[config.mk]
export PLATFORM = ihp-sg13g2
export DESIGN_NAME = print_serializer
export DESIGN_NICKNAME = d
export VERILOG_FILES = /design/src/rtl/print_pkg.sv /design/src/rtl/print_serializer.sv
export SDC_FILE = /design/constraint.sdc
export NUM_CORES = 1
export LEC_CHECK = 0
export BUFFER_PORTS_ARGS = -buffer_cell sg13g2_buf_1
export CORE_ASPECT_RATIO = 1.75
export CORE_UTILIZATION = 40
export CTS_BUF_LIST = sg13g2_buf_16
export CTS_CLUSTER_DIAMETER = 100
export DETAILED_ROUTE_END_ITERATION = 10
export SYNTH_ARGS = -nofsm -noshare
export SYNTH_HDL_FRONTEND = slang
export SYNTH_SLANG_ARGS = --single-unit
[constraint.sdc]
create_clock -name clk_tx -period 2.22 [get_ports clk_tx]
set_input_delay 0.333 -clock clk_tx [delete_from_list [all_inputs] [get_ports clk_tx]]
set_output_delay 0.333 -clock clk_tx [all_outputs]
set_load 0.02 [all_outputs]
[src/rtl/print_pkg.sv]
// Shared types and ASCII helpers for the print serializer.
package print_pkg;

  typedef enum logic [1:0] {
    IDLE = 2'd0,
    SEND = 2'd1,
    DONE = 2'd2
  } state_t;

  localparam logic [7:0] ASCII_0 = 8'h30;
  localparam logic [7:0] ASCII_A = 8'h41;

  // Map one nibble to its uppercase ASCII hex character.
  function automatic logic [7:0] hex_char(input logic [3:0] nibble);
    logic [7:0] n8;
    n8 = {4'h0, nibble};
    if (nibble < 4'd10) return ASCII_0 + n8;
    return ASCII_A + n8 - 8'd10;
  endfunction

endpackage

[src/rtl/print_serializer.sv]
// TX-path serializer: emits a 1..NBYTES byte word one character per
// valid/ready transfer, LE or BE byte order, raw or ASCII-hex encoding.
module print_serializer
  import print_pkg::*;
#(
  parameter  int NBYTES = 4,
  localparam int LW     = $clog2(NBYTES)
) (
  input  logic                  clk_tx,
  input  logic                  rst_n,
  input  logic                  req_tx,
  input  logic [8*NBYTES-1:0]   dout_tx,
  input  logic [LW-1:0]         len_tx,
  input  logic                  order_tx,
  input  logic                  hex_tx,
  input  logic                  rdy_tx,
  output logic                  vld_tx,
  output logic [7:0]            d_tx,
  output logic                  ack_tx,
  output logic                  busy_tx
);

  state_t              state;
  logic [8*NBYTES-1:0] word_q;
  logic [LW-1:0]       len_q;
  logic                order_q;
  logic                hex_q;
  logic [LW-1:0]       idx;
  logic                phase;

  logic [LW-1:0]       next_idx;
  logic                next_phase;
  logic                last;
  logic                accept;
  logic [7:0]          first_char;
  logic [7:0]          next_char;

  // Character for a given byte index / nibble phase of a word.
  function automatic logic [7:0] pick_char(
    input logic [8*NBYTES-1:0] word,
    input logic [LW-1:0]       len,
    input logic                order,
    input logic                hex,
    input logic [LW-1:0]       index,
    input logic                nib_lo
  );
    logic [LW-1:0] sel;
    logic [7:0]    byte_val;
    sel      = order ? (len - index) : index;
    byte_val = word[{sel, 3'b000} +: 8];
    if (!hex) return byte_val;
    return nib_lo ? hex_char(byte_val[3:0]) : hex_char(byte_val[7:4]);
  endfunction

  assign accept = (state == IDLE) && req_tx;

  // Next character position and the byte/nibble select mux.
  always_comb begin
    next_idx   = idx;
    next_phase = 1'b0;
    if (hex_q && !phase) begin
      next_phase = 1'b1;
    end else begin
      next_idx = idx + 1'b1;
    end
    last       = (idx == len_q) && (!hex_q || phase);
    first_char = pick_char(dout_tx, len_tx, order_tx, hex_tx, '0, 1'b0);
    next_char  = pick_char(word_q, len_q, order_q, hex_q, next_idx, next_phase);
  end

  // Request fields are captured on the accept edge so inputs may change afterwards.
  always_ff @(posedge clk_tx) begin
    if (accept) begin
      word_q  <= dout_tx;
      len_q   <= len_tx;
      order_q <= order_tx;
      hex_q   <= hex_tx;
    end
  end

  // Control FSM with registered outputs.
  always_ff @(posedge clk_tx or negedge rst_n) begin
    if (!rst_n) begin
      state   <= IDLE;
      vld_tx  <= 1'b0;
      d_tx    <= 8'h00;
      ack_tx  <= 1'b0;
      busy_tx <= 1'b0;
      idx     <= '0;
      phase   <= 1'b0;
    end else begin
      case (state)
        IDLE: begin
          ack_tx <= 1'b0;
          if (req_tx) begin
            state   <= SEND;
            vld_tx  <= 1'b1;
            d_tx    <= first_char;
            busy_tx <= 1'b1;
            idx     <= '0;
            phase   <= 1'b0;
          end
        end
        SEND: begin
          if (vld_tx && rdy_tx) begin
            if (last) begin
              vld_tx <= 1'b0;
              ack_tx <= 1'b1;
              state  <= DONE;
            end else begin
              idx   <= next_idx;
              phase <= next_phase;
              d_tx  <= next_char;
            end
          end
        end
        DONE: begin
          ack_tx  <= 1'b0;
          busy_tx <= 1'b0;
          state   <= IDLE;
        end
        default: begin
          state   <= IDLE;
          vld_tx  <= 1'b0;
          ack_tx  <= 1'b0;
          busy_tx <= 1'b0;
        end
      endcase
    end
  end

endmodule
==> impl_metrics.json <==
{
  "status": "complete, no violations",
  "max_stage_delay_ns": 0.31,
  "clock-root-buffer": "buf_16",
  "post_drt_wl_per_cell_um": 26.9,
  "worst_pin_slew_ns": 0.362,
  "critPathSlowestCell": "xnor2_1",
  "hold_viol": 0,
  "path_max_fanout": 8,
  "max_slew_margin": 0.855,
  "arrival_ns": 1.96,
  "fanout_violations": 0,
  "globalplace.congestion": 0.495,
  "slew_viol_final": 0,
  "initial_core_util": 0.413,
  "hold_class": "flip-flop to flip-flop",
  "syn_area_um2": 5780,
  "worstSetupStartpointType": "flip-flop",
  "setup_viol": 0,
  "hold_buffers": 0,
  "ioPinCount": 51,
  "dieWidth_um": 126,
  "synth-warning-count": 1,
  "holdWs_ns": 0.289,
  "power.density_nw_per_um2": 317,
  "max-cap-violations": 0,
  "hold_depth": 2,
  "p_leak_nw": 469,
  "path_class": "flip-flop to flip-flop",
  "drt_iter0_drc": 177,
  "num_rows": 41,
  "synthToLayoutAreaGrowth_pct": 19.8,
  "ff2ff_setup_slack_ns": 0.30,
  "diodes": 0,
  "clkTransAtPathRegs_ns": 0.02,
  "dp_hpwl_mm": 10.1,
  "period_share": 0.864,
  "reg2reg_from": "order_q",
  "final_cells": 441,
  "synthDistinctLibCells": 36,
  "syn-instance-count": 321,
  "track_usage": 0.0700,
  "metal2Wirelength_mm": 6.52,
  "mostFrequentLayoutCell": "buf_1",
  "fill_cells": 848,
  "cts_made_buffers": 9,
  "wl_metal3_mm": 4.33,
  "cts_max_level": 3,
  "endpoint": "d_tx[1]",
  "startpoint": "order_q",
  "taps": 0,
  "fp.dieH_um": 194,
  "rr_worst_depth": 10,
  "clock-sinks": 52,
  "required_ns": 2.26,
  "grt_setup_unrepaired": "false",
  "worstPathCellList": "buf_1, nand2_1, xor2_1, xnor2_1, buf_1, mux4_1, a21o_1, and3_1, a221oi_1, a21oi_1",
  "core_area_um2": 14000,
  "synth.ff_latch_count": 52,
  "grt_pass1_vias": 2661,
  "metal4_length_mm": 1.00,
  "layout-drive-gt1-share": 0.0567,
  "nNetsFinal": 479,
  "antenna_found_initial": 0,
  "grt_start_max_net_pins": 9,
  "peakVddDrop_mv": 4.24,
  "synth.avg_cell_area_um2": 18.0,
  "cts_tree": "done",
  "cts_buffer_depth": 2,
  "clk_latency_ns": 0.16,
  "cp.depth": 10,
  "seq_area_frac_synth": 0.441,
  "first_pass_iters": 4,
  "port_buffers": 50,
  "fin_util": 0.495,
  "fmax_ghz": 0.521,
  "grt.overflow.total": 0,
  "finalClockSkew_ns": 0.00402,
  "fin_total_pwr_mw": 2.20,
  "vias": 2725,
  "ant_nets": 0,
  "remaining_drc_errors": 0,
  "cp.buffers_inverters": 2,
  "dpl.cell_count": 422,
  "fin_tns_setup_ns": 0,
  "endpoint_kind": "flip-flop",
  "synth_ff_type": "dfrbpq_1",
  "crit_family": "compound AO/OA/AOI/OAI gates",
  "cp_common_cell": "buf_1",
  "period_needed_ns": 1.92,
  "routed_via_density": 6.18,
  "wl_mm": 11.9,
  "grt_pass1_wl_mm": 18.4,
  "mostFrequentLayoutCells": "buf_1 (82), dfrbpq_1 (52), mux2_1 (44)",
  "r2r_end": "d_tx[1]",
  "die_area_um2": 24400
}
## worst min-delay path, stage by stage, from the launching register on
cell,delay (ns)
dfrbpq_1,0.17
inv_1,0.03
o21ai_1,0.05
## state kept, by name (all words and copies together), names as in the netlist
register	count
hex_q	1
vld_tx	1
state	2
phase	1
len_q	2
word_q	32
ack_tx	1
d_tx	8
idx	2
busy_tx	1
order_q	1
## repair_timing
item / CTS / global route
hold endpoints to repair: 0 / 0
pin swaps: 1 / 1
endpoints found under the setup margin: 3 / 2
gates resized for setup: 0 / 0
setup buffers: 4 / 2
## Yosys cell counts, types with 7 or more instances
master,number,area share
nand2_1,19,0.024
a21oi_1,14,0.022
nor2_1,21,0.026
nand2b_1,14,0.022
mux2_1,44,0.14
a221oi_1,7,0.018
nand3_1,7,0.011
o21ai_1,37,0.058
buf_1,9,0.011
dfrbpq_1,52,0.44
nor2b_1,8,0.013
inv_1,13,0.012
mux4_1,9,0.059
a22oi_1,12,0.023
## worst min path at each step
stage	slack [ns]	start	end
after floorplan	0.30	word_q[21]	word_q[21]
after global placement	0.28	busy_tx	busy_tx
after detailed placement	0.28	busy_tx	busy_tx
after CTS	0.29	busy_tx	busy_tx
after global routing	0.32	busy_tx	busy_tx
final	0.29	busy_tx	busy_tx
## cells by family (layout without fill, tap and decap cells)
kind of cell | count (synthesis) | in the layout | synth area share
buf+inv | 30 | 115 | 0.0493
simple gates | 102 | 102 | 0.159
other cells | 1 | 36 | 0.00126
flops | 52 | 52 | 0.441
xor+xnor | 7 | 7 | 0.0176
compound gates | 75 | 75 | 0.132
mux | 54 | 54 | 0.201
## per-stage QoR
step / instance area (um2) / setup slack [ns]
6_report: 6930 / 0.302
2_1_floorplan: 6040 / 0.291
4_1_cts: 6910 / 0.145
3_5_place_dp: 6430 / -0.0943
3_3_place_gp: 6430 / 0.0351
5_1_grt: 6930 / 0.130
## per-layer routing
layer	up-vias	part of all wire	GRT usage
Metal2	1209	0.55	0.207
Metal4	2	0.084	0.00196
Metal5	-	0.0010	0
Metal1	1417	-	-
Metal3	97	0.36	0.0871
## final cells by class
| cell class | count | area [um2] | share of cell area |
|---|---|---|---|
| multi-input combinational | 238 | 2940 | 0.425 |
| sequential | 52 | 2550 | 0.368 |
| timing repair buffer | 88 | 664 | 0.0959 |
| clock buffer | 9 | 408 | 0.0589 |
| tie | 36 | 261 | 0.0377 |
| inverter | 14 | 81.6 | 0.0118 |
| clock inverter | 4 | 21.8 | 0.00314 |
## power breakdown
part	switching (mW)	total [mW]	internal, mW
combinational	0.0514	0.0804	0.0290
sequential	0	1.25	1.25
clock	0.271	0.866	0.594
(Power assumes the default switching activity.)
